[src/rtl/pc_fetch_ctrl_if.sv]
// Instruction-memory request/acknowledge bus between the fetch front end and
// the instruction memory.
//
// Signals:
//   imem_req   - request outstanding (fetch -> memory), held until ack
//   imem_addr  - word address of the outstanding request (fetch -> memory)
//   imem_ack   - memory returns imem_rdata this cycle (memory -> fetch)
//   imem_rdata - instruction word (memory -> fetch)
//
// Modports:
//   master - fetch side (drives req/addr)
//   slave  - memory side (drives ack/rdata)
interface pc_fetch_ctrl_if;
    logic        imem_req;
    logic [31:0] imem_addr;
    logic        imem_ack;
    logic [31:0] imem_rdata;

    modport master (
        output imem_req,
        output imem_addr,
        input  imem_ack,
        input  imem_rdata
    );

    modport slave (
        input  imem_req,
        input  imem_addr,
        output imem_ack,
        output imem_rdata
    );
endinterface

[src/rtl/pc_fetch_ctrl.sv]
// Instruction-fetch front end of the MIPS pipeline.
//
// Owns the fetch PC, selects the next PC (sequential +4, ID-stage jump,
// EX-stage taken branch), runs the single-outstanding instruction-memory
// handshake and buffers returned words in a 2-entry queue whose head feeds
// the IF/ID register. Redirects generate flush strobes for IF/ID and ID/EX.
//
// Ports:
//   clk, rst         - rising-edge clock, asynchronous active-high reset
//   stall            - IF/ID holds this cycle (no pop, jumps ignored)
//   br_taken/target  - EX-stage taken branch and its target (wins over jump)
//   jmp_valid/target - ID-stage jump/jr and its target
//   imem             - instruction-memory bus (master side)
//   if_valid/instr/pc/pc_plus4 - registered queue head presented to IF/ID
//   flush_ifid       - redirect this cycle (combinational)
//   flush_idex       - branch redirect this cycle (combinational)
module pc_fetch_ctrl #(
    parameter logic [31:0] RESET_PC = 32'h0000_0000
) (
    input  logic                  clk,
    input  logic                  rst,
    input  logic                  stall,
    input  logic                  br_taken,
    input  logic [31:0]           br_target,
    input  logic                  jmp_valid,
    input  logic [31:0]           jmp_target,
    pc_fetch_ctrl_if.master       imem,
    output logic                  if_valid,
    output logic [31:0]           if_instr,
    output logic [31:0]           if_pc,
    output logic [31:0]           if_pc_plus4,
    output logic                  flush_ifid,
    output logic                  flush_idex
);

    localparam logic [1:0] ST_IDLE = 2'd0;
    localparam logic [1:0] ST_BUSY = 2'd1;
    localparam logic [1:0] ST_KILL = 2'd2;

    localparam logic [31:0] RESET_ADDR = RESET_PC & ~32'd3;

    logic [1:0]  state;
    logic [1:0]  state_next;
    logic [1:0]  count;
    logic [1:0]  count_next;
    logic [31:0] fetch_pc;
    logic [31:0] req_addr;
    logic [31:0] head_pc;
    logic [31:0] head_instr;
    logic [31:0] tail_pc;
    logic [31:0] tail_instr;

    logic        redir;
    logic [31:0] target;
    logic        push;
    logic        pop;
    logic        pending_after;
    logic        issue;

    always_comb begin
        redir  = br_taken | (jmp_valid & ~stall);
        target = br_taken ? br_target : jmp_target;

        // A word returned for a killed request, or on a redirect edge, is dropped.
        push = (state == ST_BUSY) & imem.imem_ack & ~redir;
        pop  = (count != 2'd0) & ~stall & ~redir;

        if (redir) begin
            count_next = 2'd0;
        end else begin
            count_next = count + {1'b0, push} - {1'b0, pop};
        end

        // Request still in flight after this edge (not yet acknowledged).
        pending_after = (state != ST_IDLE) & ~imem.imem_ack;

        // A new request must fit in the queue alongside everything already
        // buffered, so queued + outstanding never exceeds two words.
        issue = ~redir & ~pending_after & (count_next <= 2'd1);

        state_next = ST_IDLE;
        if (issue) begin
            state_next = ST_BUSY;
        end else if (pending_after) begin
            // An unacknowledged request cannot be withdrawn; remember to drop its data.
            state_next = (redir && (state == ST_BUSY)) ? ST_KILL : state;
        end
    end

    always_ff @(posedge clk or posedge rst) begin
        if (rst) begin
            state      <= ST_IDLE;
            count      <= 2'd0;
            fetch_pc   <= RESET_ADDR;
            req_addr   <= RESET_PC;
            head_pc    <= 32'd0;
            head_instr <= 32'd0;
            tail_pc    <= 32'd0;
            tail_instr <= 32'd0;
        end else begin
            state <= state_next;
            count <= count_next;

            if (redir) begin
                fetch_pc <= target & ~32'd3;
            end else if (issue) begin
                fetch_pc <= fetch_pc + 32'd4;
            end

            if (issue) begin
                req_addr <= fetch_pc;
            end

            // Queue shift: head always holds the oldest word.
            if (pop) begin
                if (push && (count == 2'd1)) begin
                    head_pc    <= req_addr;
                    head_instr <= imem.imem_rdata;
                end else begin
                    head_pc    <= tail_pc;
                    head_instr <= tail_instr;
                end
                if (push && (count == 2'd2)) begin
                    tail_pc    <= req_addr;
                    tail_instr <= imem.imem_rdata;
                end
            end else if (push) begin
                if (count == 2'd0) begin
                    head_pc    <= req_addr;
                    head_instr <= imem.imem_rdata;
                end else begin
                    tail_pc    <= req_addr;
                    tail_instr <= imem.imem_rdata;
                end
            end
        end
    end

    assign imem.imem_req  = (state != ST_IDLE);
    assign imem.imem_addr = req_addr;

    assign if_valid    = (count != 2'd0);
    assign if_instr    = head_instr;
    assign if_pc       = head_pc;
    assign if_pc_plus4 = head_pc + 32'd4;

    assign flush_ifid = redir;
    assign flush_idex = br_taken;

endmodule

[src/flat_wrapper.sv]
// flat-port wrapper written by rule: the top's interface ports become plain ports
module pc_fetch_ctrl_flat 
#(
    parameter logic [31:0] RESET_PC = 32'h0000_0000
)
  (clk, rst, stall, br_taken, br_target, jmp_valid, jmp_target, if_valid, if_instr, if_pc, if_pc_plus4, flush_ifid, flush_idex, imem_imem_req, imem_imem_addr, imem_imem_ack, imem_imem_rdata);
  pc_fetch_ctrl_if imem_i ();
  input  logic clk;
  input  logic rst;
  input  logic stall;
  input  logic br_taken;
  input  logic [31:0] br_target;
  input  logic jmp_valid;
  input  logic [31:0] jmp_target;
  output logic if_valid;
  output logic [31:0] if_instr;
  output logic [31:0] if_pc;
  output logic [31:0] if_pc_plus4;
  output logic flush_ifid;
  output logic flush_idex;
  output wire logic [$bits(imem_i.imem_req)-1:0] imem_imem_req;
  output wire logic [$bits(imem_i.imem_addr)-1:0] imem_imem_addr;
  input wire logic [$bits(imem_i.imem_ack)-1:0] imem_imem_ack;
  input wire logic [$bits(imem_i.imem_rdata)-1:0] imem_imem_rdata;
  assign imem_imem_req = imem_i.imem_req;
  assign imem_imem_addr = imem_i.imem_addr;
  assign imem_i.imem_ack = imem_imem_ack;
  assign imem_i.imem_rdata = imem_imem_rdata;
  pc_fetch_ctrl #(.RESET_PC(RESET_PC)) u_core (.clk(clk), .rst(rst), .stall(stall), .br_taken(br_taken), .br_target(br_target), .jmp_valid(jmp_valid), .jmp_target(jmp_target), .imem(imem_i), .if_valid(if_valid), .if_instr(if_instr), .if_pc(if_pc), .if_pc_plus4(if_pc_plus4), .flush_ifid(flush_ifid), .flush_idex(flush_idex));
endmodule
[config.mk]
export PLATFORM = ihp-sg13g2
export DESIGN_NAME = pc_fetch_ctrl_flat
export DESIGN_NICKNAME = d
export VERILOG_FILES = /design/src/rtl/pc_fetch_ctrl_if.sv /design/src/rtl/pc_fetch_ctrl.sv /design/src/flat_wrapper.sv
export SDC_FILE = /design/constraint.sdc
export NUM_CORES = 1
export LEC_CHECK = 0
export ABC_AREA = 1
export ABC_CLOCK_PERIOD_IN_PS = 4150
export BUFFER_PORTS_ARGS = -buffer_cell sg13g2_buf_2
export CORE_ASPECT_RATIO = 0.75
export CORE_MARGIN = 20
export CORE_UTILIZATION = 48
export CTS_BUF_LIST = sg13g2_buf_4 sg13g2_buf_8
export CTS_CLUSTER_SIZE = 4
export DETAILED_ROUTE_END_ITERATION = 8
export GPL_TIMING_DRIVEN = 0
export PLACE_DENSITY = 0.77
export RECOVER_POWER = 100
export SLEW_MARGIN = 5
export SYNTH_ARGS = -nofsm -noshare
export SYNTH_HDL_FRONTEND = slang
export SYNTH_SLANG_ARGS = --single-unit
[constraint.sdc]
create_clock -name clk -period 4.15 [get_ports clk]
set_clock_uncertainty 0.2 [all_clocks]
set_input_delay 0.6225 -clock clk [delete_from_list [all_inputs] [get_ports clk]]
set_output_delay 0.6225 -clock clk [all_outputs]
set_load 0.02 [all_outputs]
==> results.py, run 1 <==
metrics = {
    "critical_path": {
        "critPathBufInv": 5,
        "crit_arrival_ns": 3.00,
        "cp_top_family": "simple AND/OR/NAND/NOR gates",
        "cp.required_ns": 3.33,
        "crit_path_end_kind": "output pin",
        "worst_setup_path_start_kind": "flop",
        "cp_slowest_cell": "dfrbpq_1",
        "slowest_delay_ns": 0.25,
        "crit_type": "reg -> out",
        "cp_common_cell": "nor3_2",
        "worstPathCellList": "nand2_2 -> nor3_2 -> nand4_1 -> buf_1 -> nor3_2 -> nand4_1 -> buf_2 -> nor3_2 -> nand4_1 -> buf_4 -> nor3_2 -> nand4_1 -> nor3_2 -> nand3_1 -> buf_2 -> nor3_2 -> nand2_1 -> nand2_1 -> nand2_1 -> buf_2",
        "cp_max_fo": 5,
    },
    "floorplan": {
        "chipHeight_um": 199.1,
        "start_util_pct": 49.37,
        "tap_cells": 0,
        "io_pins": 234,
        "die_x_um": 252.1,
        "rows": 41,
        "core_um2": 32810,
        "dieArea_um2": 50190,
    },
    "clock_network": {
        "cts_root_buf": "buf_8",
        "numCtsBuffers": 49,
        "worstSkewPairLatency_ns": 0.31,
        "cts.sinks": 188,
        "cts_max_path_buffers": 3,
        "clkTransAtPathRegs_ns": 0.03,
        "ctsHoldBuffers": 0,
        "cts_tree": "built",
        "ctsResizeCount": 0,
        "h-tree-depth": 5,
    },
    "route": {
        "dr.first_iter.drc_count": 413,
        "drt-metal2-wl_mm": 19.92,
        "drtAntennaViolNets": 0,
        "via_count": 7980,
        "wl_mm": 40.24,
        "wl_metal4_mm": 1.100,
        "drc": 0,
        "dr_wl_metal3_mm": 19.22,
        "dr.pass1.iters": 5,
        "top_layer": "Metal4",
        "vias_per_cell": 6.134,
        "drt-wirelength-per-cell_um": 30.93,
    },
    "grt": {
        "grt_pass1_wl_mm": 59.64,
        "grt_pass1_vias": 8145,
        "grt_max_degree": 17,
        "grt_usage_pct": 10.39,
        "grt-ovfl-total": 0,
        "antenna_found_initial": 0,
    },
    "power": {
        "p_per_area_nw_per_um2": 286.8,
        "power_mw": 5.733,
        "leakage_nw": 922.1,
        "ir_drop_v": 0.006104,
    },
    "yosys": {
        "synth.avg_cell_area_um2": 17.66,
        "syn_area_um2": 16200,
        "synth_warnings": 1,
        "synthCells": 917,
        "ys.flop_type": "dfrbpq_1",
        "synth_cell_types": 24,
        "ys_seq_area_share_pct": 56.87,
        "ys_seq_elements": 188,
    },
    "job": {
        "max_cap_violations": 0,
    },
    "finish": {
        "utilization_pct": 60.93,
        "stdcell_area_um2": 19990,
        "final_cell_mix": "buf_1, dfrbpq_1, o21ai_1, nand2_1, buf_2",
        "layout-drive-gt1-share_pct": 13.60,
        "nNetsFinal": 1401,
        "diodes": 0,
        "area_growth_syn_to_layout_pct": 23.41,
        "layout_commonest_cell": "buf_1",
    },
    "sta": {
        "period_needed_ns": 3.825,
        "max_freq_mhz": 261.5,
        "hold_ws_ns": 0.09279,
        "hold_violations": 0,
        "drv_fanout": 1,
        "setup_viol": 0,
        "relSlewSlack_pct": 82.22,
        "tightest_slew_ns": 0.4458,
        "slew_violations": 0,
        "period_share_pct": 92.16,
    },
    "worst_hold_path": {
        "hold_class": "reg -> reg",
    },
    "place": {
        "io_buffers": 223,
        "placed_cell_area_um2": 18900,
        "place.gp.congestion": 0.5976,
        "hpwl_mm": 32.37,
    },
    "outcome": {
        "status": "complete, but fails checks",
        "violations": "max-fanout violations",
    },
}
[area by class of cell]
| type | count | area, um^2 |
|---|---|---|
| Fill cell | 1715 | 12820 |
| Sequential cell | 188 | 9210 |
| Multi-Input combinational cell | 587 | 6085 |
| Timing Repair Buffer | 326 | 2578 |
| Clock buffer | 49 | 1156 |
| Buffer | 66 | 486.3 |
| Inverter | 75 | 408.2 |
| Tie cell | 6 | 43.55 |
| Clock inverter | 4 | 21.77 |
[worst paths after layout]
path                                                 from                               endpoint  slack, ns  cells past startpoint
max                           u_core.if_pc[2]$_DFFE_PP0P_                        if_pc_plus4[31]       0.33                     20
min                        u_core.tail_pc[14]$_DFFE_PP0P_         u_core.tail_pc[14]$_DFFE_PP0P_       0.09                      2
max reg2reg                u_core.fetch_pc[2]$_DFFE_PP0P_        u_core.fetch_pc[30]$_DFFE_PP0P_       1.17                     16
min reg2reg                u_core.tail_pc[14]$_DFFE_PP0P_         u_core.tail_pc[14]$_DFFE_PP0P_       0.09                      2
max in group asynchronous                             rst  u_core.imem.imem_addr[19]$_DFFE_PP0P_       2.32                      7
min in group asynchronous                             rst      u_core.tail_instr[22]$_DFFE_PP0P_       0.75                      4
[state kept, by name, summed over array words and instances (netlist names)]
register               cells
u_core.if_instr           32
u_core.imem.imem_addr     30
u_core.fetch_pc           30
u_core.state               2
u_core.if_pc              30
u_core.tail_pc            30
u_core.tail_instr         32
u_core.count               2
[worst min-delay path: stages, from the launching register on]
cell and delay (ns):
dfrbpq_1 0.17, nand2_1 0.04, o21ai_1 0.04
[kinds of logic (layout without fill, tap and decap cells)]
group | Yosys count | in the layout | share of synthesized area (%)
AO/OA/AOI/OAI | 263 | 263 | 15.81
AND/OR/NAND/NOR | 232 | 232 | 11.98
flip-flops | 188 | 188 | 56.87
buffers and inverters | 141 | 520 | 5.524
multiplexers | 68 | 68 | 7.619
XOR/XNOR | 24 | 24 | 2.151
other | 1 | 6 | 0.04482
[per-layer routing]
layer	vias to the layer above	global-route usage, %
Metal5	-	0
Metal3	158	18.00
Metal4	0	0
Metal2	3733	24.28
Metal1	4089	-
[report_power, final]
group | total, mW | internal (mW) | switching [mW]
sequential | 3.25 | 3.02 | 0.231
clock | 1.38 | 0.867 | 0.510
combinational | 1.10 | 0.411 | 0.690
[metrics by stage]
stage	std cells	setup TNS (ns)	worst slack [ns]
4_1_cts	1291	0	0.08452
6_report	1301	0	0.3253
3_3_place_gp	1145	0	0.2651
5_1_grt	1301	-0.03787	-0.03787
2_1_floorplan	922	0	0.8361
3_5_place_dp	1234	0	0.1093
[timing repair]
item | in CTS | in global routing
endpoints found under the setup margin | 3 | 5
setup buffers | 4 | 10
pin swaps | 3 | 6
[cell usage after synthesis (all sizes together), types with 15 or more instances]
master / number / area (um^2)
dfrbpq: 188 / 9210
nand3: 15 / 136.1
o21ai: 123 / 1116
nor2b: 28 / 254.0
a22oi: 74 / 802.8
nor3: 18 / 228.6
mux2: 68 / 1234
buf: 66 / 486.3
nor2: 23 / 166.9
xnor2: 16 / 232.2
a21oi: 56 / 508.0
nand2: 118 / 860.0
nand2b: 16 / 145.2
inv: 75 / 408.2
No activity file was read; power rests on OpenSTA's default activity.
==> run 2: changes to the inputs <==
- CORE_MARGIN: 20 -> 22
- CTS_CLUSTER_DIAMETER: not set -> 60
- REMOVE_ABC_BUFFERS: not set -> 1
==> results.py, run 2 (synthesis gave the netlist of run 1 again) <==
metrics = {
    "route": {
        "wl_mm": 40.06,
        "via_count": 7773,
        "drt-metal2-wl_mm": 20.61,
        "drc": 0,
        "dr.first_iter.drc_count": 370,
        "drtAntennaViolNets": 0,
        "vias_per_cell": 6.116,
        "dr_wl_metal3_mm": 18.85,
        "dr.pass1.iters": 5,
        "drt-wirelength-per-cell_um": 31.52,
        "wl_metal4_um": 592,
    },
    "grt": {
        "grt-ovfl-total": 0,
        "antenna_found_initial": 0,
        "grt_pass1_wl_mm": 59.75,
        "grt_max_degree": 17,
        "globalRoutemetal3Util_pct": 16.95,
        "grt_usage_pct": 9.987,
        "gr-usage-metal2_pct": 23.56,
        "grt_use_metal4_pct": 0.09158,
        "busiest_layer": "Metal2",
        "grt_pass1_vias": 8184,
    },
    "floorplan": {
        "core_um2": 32810,
        "chipHeight_um": 203.1,
        "io_pins": 234,
        "tap_cells": 0,
        "start_util_pct": 49.37,
        "dieArea_um2": 52010,
        "rows": 41,
        "die_x_um": 256.1,
    },
    "clock_network": {
        "cts_max_path_buffers": 3,
        "numCtsBuffers": 49,
        "worstSkewPairLatency_ns": 0.30,
        "cts_tree": "built",
        "h-tree-depth": 5,
        "ctsHoldBuffers": 0,
        "clkTransAtPathRegs_ns": 0.03,
        "cts.sinks": 188,
        "cts_root_buf": "buf_8",
    },
    "job": {
        "max_cap_violations": 0,
    },
    "sta": {
        "relSlewSlack_pct": 88.48,
        "hold_violations": 0,
        "rsz0062_at_grt": "false",
        "drv_fanout": 1,
        "hold_ws_ns": 0.09541,
        "max_freq_mhz": 255.5,
        "tightest_slew_ns": 0.2890,
        "setup_viol": 0,
        "period_share_pct": 94.30,
        "slew_violations": 0,
        "period_needed_ns": 3.913,
    },
    "critical_path": {
        "cp_common_cell": "buf_2",
        "cp_slowest_cell": "nor4_2",
        "worst_setup_path_start_kind": "primary input",
        "cp_max_fo": 8,
        "regToRegSetupSlack_ns": 0.84,
        "crit_path_end_kind": "flop",
        "cp.required_ns": 4.11,
        "crit_type": "in -> reg",
        "r2r_start": "u_core.fetch_pc[2]$_DFFE_PP0P_",
        "crit_start": "br_taken",
        "slowest_delay_ns": 0.19,
        "worst_r2r_path_depth": 15,
        "crit_end": "u_core.if_instr[12]$_DFFE_PP0P_",
        "crit_arrival_ns": 3.88,
        "timing.rr.end": "u_core.fetch_pc[30]$_DFFE_PP0P_",
    },
    "power": {
        "ir_drop_v": 0.003348,
        "power_mw": 5.724,
        "clkPwrFrac_pct": 24.2,
        "p_per_area_nw_per_um2": 287.3,
        "p_seq_share_pct": 56.7,
        "internal_power_mw": 4.312,
        "swShare_pct": 24.65,
        "comb_power_share_pct": 19.1,
        "leakage_nw": 924.2,
        "switching_power_mw": 1.411,
    },
    "finish": {
        "nNetsFinal": 1371,
        "layout_commonest_cell": "buf_1",
        "area_growth_syn_to_layout_pct": 23.02,
        "final_cell_mix": "buf_1, dfrbpq_1, buf_2, o21ai_1, nand2_1",
        "fill_cells": 1728,
        "diodes": 0,
        "layout-drive-gt1-share_pct": 17.23,
    },
    "worst_hold_path": {
        "hold_class": "reg -> reg",
    },
    "place": {
        "place.gp.congestion": 0.5864,
        "io_buffers": 223,
        "hpwl_mm": 31.11,
    },
    "outcome": {
        "violations": "max-fanout violations",
        "status": "complete, but fails checks",
    },
}
[run 2: what timing repair did]
item	in CTS	in global routing
pin swaps	7	10
endpoints found under the setup margin	94	53
gates resized for setup	24	12
hold endpoints to repair	0	0
setup buffers	11	12
[run 2: layout make-up]
type | instances | area [um^2] | area share (%)
repair buffers | 362 | 2961 | 14.86
inverters | 75 | 417.3 | 2.094
clock buffers | 49 | 1156 | 5.800
tie cells | 6 | 43.55 | 0.2185
multi-input cells | 587 | 6113 | 30.68
clock inverters | 4 | 21.77 | 0.1093
flip-flops and latches | 188 | 9214 | 46.24
[run 2: worst max-delay path, delay by kind of cell]
family          cells  cell delay (ns)
compound gates      2             0.20
buf+inv            19             2.58
simple gates        4             0.47
[run 2: layer usage]
metal / vias up / share of wire [%]
Metal5: - / 0.025
Metal2: 3616 / 51
Metal4: 6 / 1.5
Metal3: 130 / 47
Metal1: 4021 / -
[run 2: how the worst min path moves through the flow]
| stage | from | endpoint | slack, ns | depth (start not counted) |
|---|---|---|---|---|
| floorplan | u_core.tail_pc[14]$_DFFE_PP0P_ | u_core.tail_pc[14]$_DFFE_PP0P_ | 0.07 | 2 |
| global placement | u_core.tail_pc[14]$_DFFE_PP0P_ | u_core.tail_pc[14]$_DFFE_PP0P_ | 0.08 | 2 |
| detailed placement | u_core.tail_pc[14]$_DFFE_PP0P_ | u_core.tail_pc[14]$_DFFE_PP0P_ | 0.09 | 2 |
| CTS | u_core.tail_pc[14]$_DFFE_PP0P_ | u_core.tail_pc[14]$_DFFE_PP0P_ | 0.1 | 2 |
| global route | u_core.tail_pc[14]$_DFFE_PP0P_ | u_core.tail_pc[14]$_DFFE_PP0P_ | 0.11 | 2 |
| finish | u_core.tail_pc[14]$_DFFE_PP0P_ | u_core.tail_pc[14]$_DFFE_PP0P_ | 0.1 | 2 |
[run 2: power by group through the flow]
| stage | registers, mW | clock network, mW | logic, mW |
|---|---|---|---|
| finish | 3.25 | 1.38 | 1.09 |
| global route | 3.29 | 1.46 | 1.20 |
| CTS | 3.25 | 1.39 | 1.16 |
| detailed placement | 3.27 | 0 | 1.15 |
| global placement | 3.29 | 0 | 1.12 |
| floorplan | 3.40 | 0 | 0.501 |
[run 2: through the flow]
stage               setup slack, ns  cell area, um^2  util (%)  cells  TNS [ns]
global placement             -4.715            17770     54.17   1079   -894.47
finish                       0.2366            19930     60.74   1271         0
floorplan                   -0.9685            15750         -    856   -130.64
CTS                         0.02634            19990     60.92   1261         0
global route              0.0006155            19930     60.74   1271         0
detailed placement           -1.667            18630     56.78   1197    -79.41
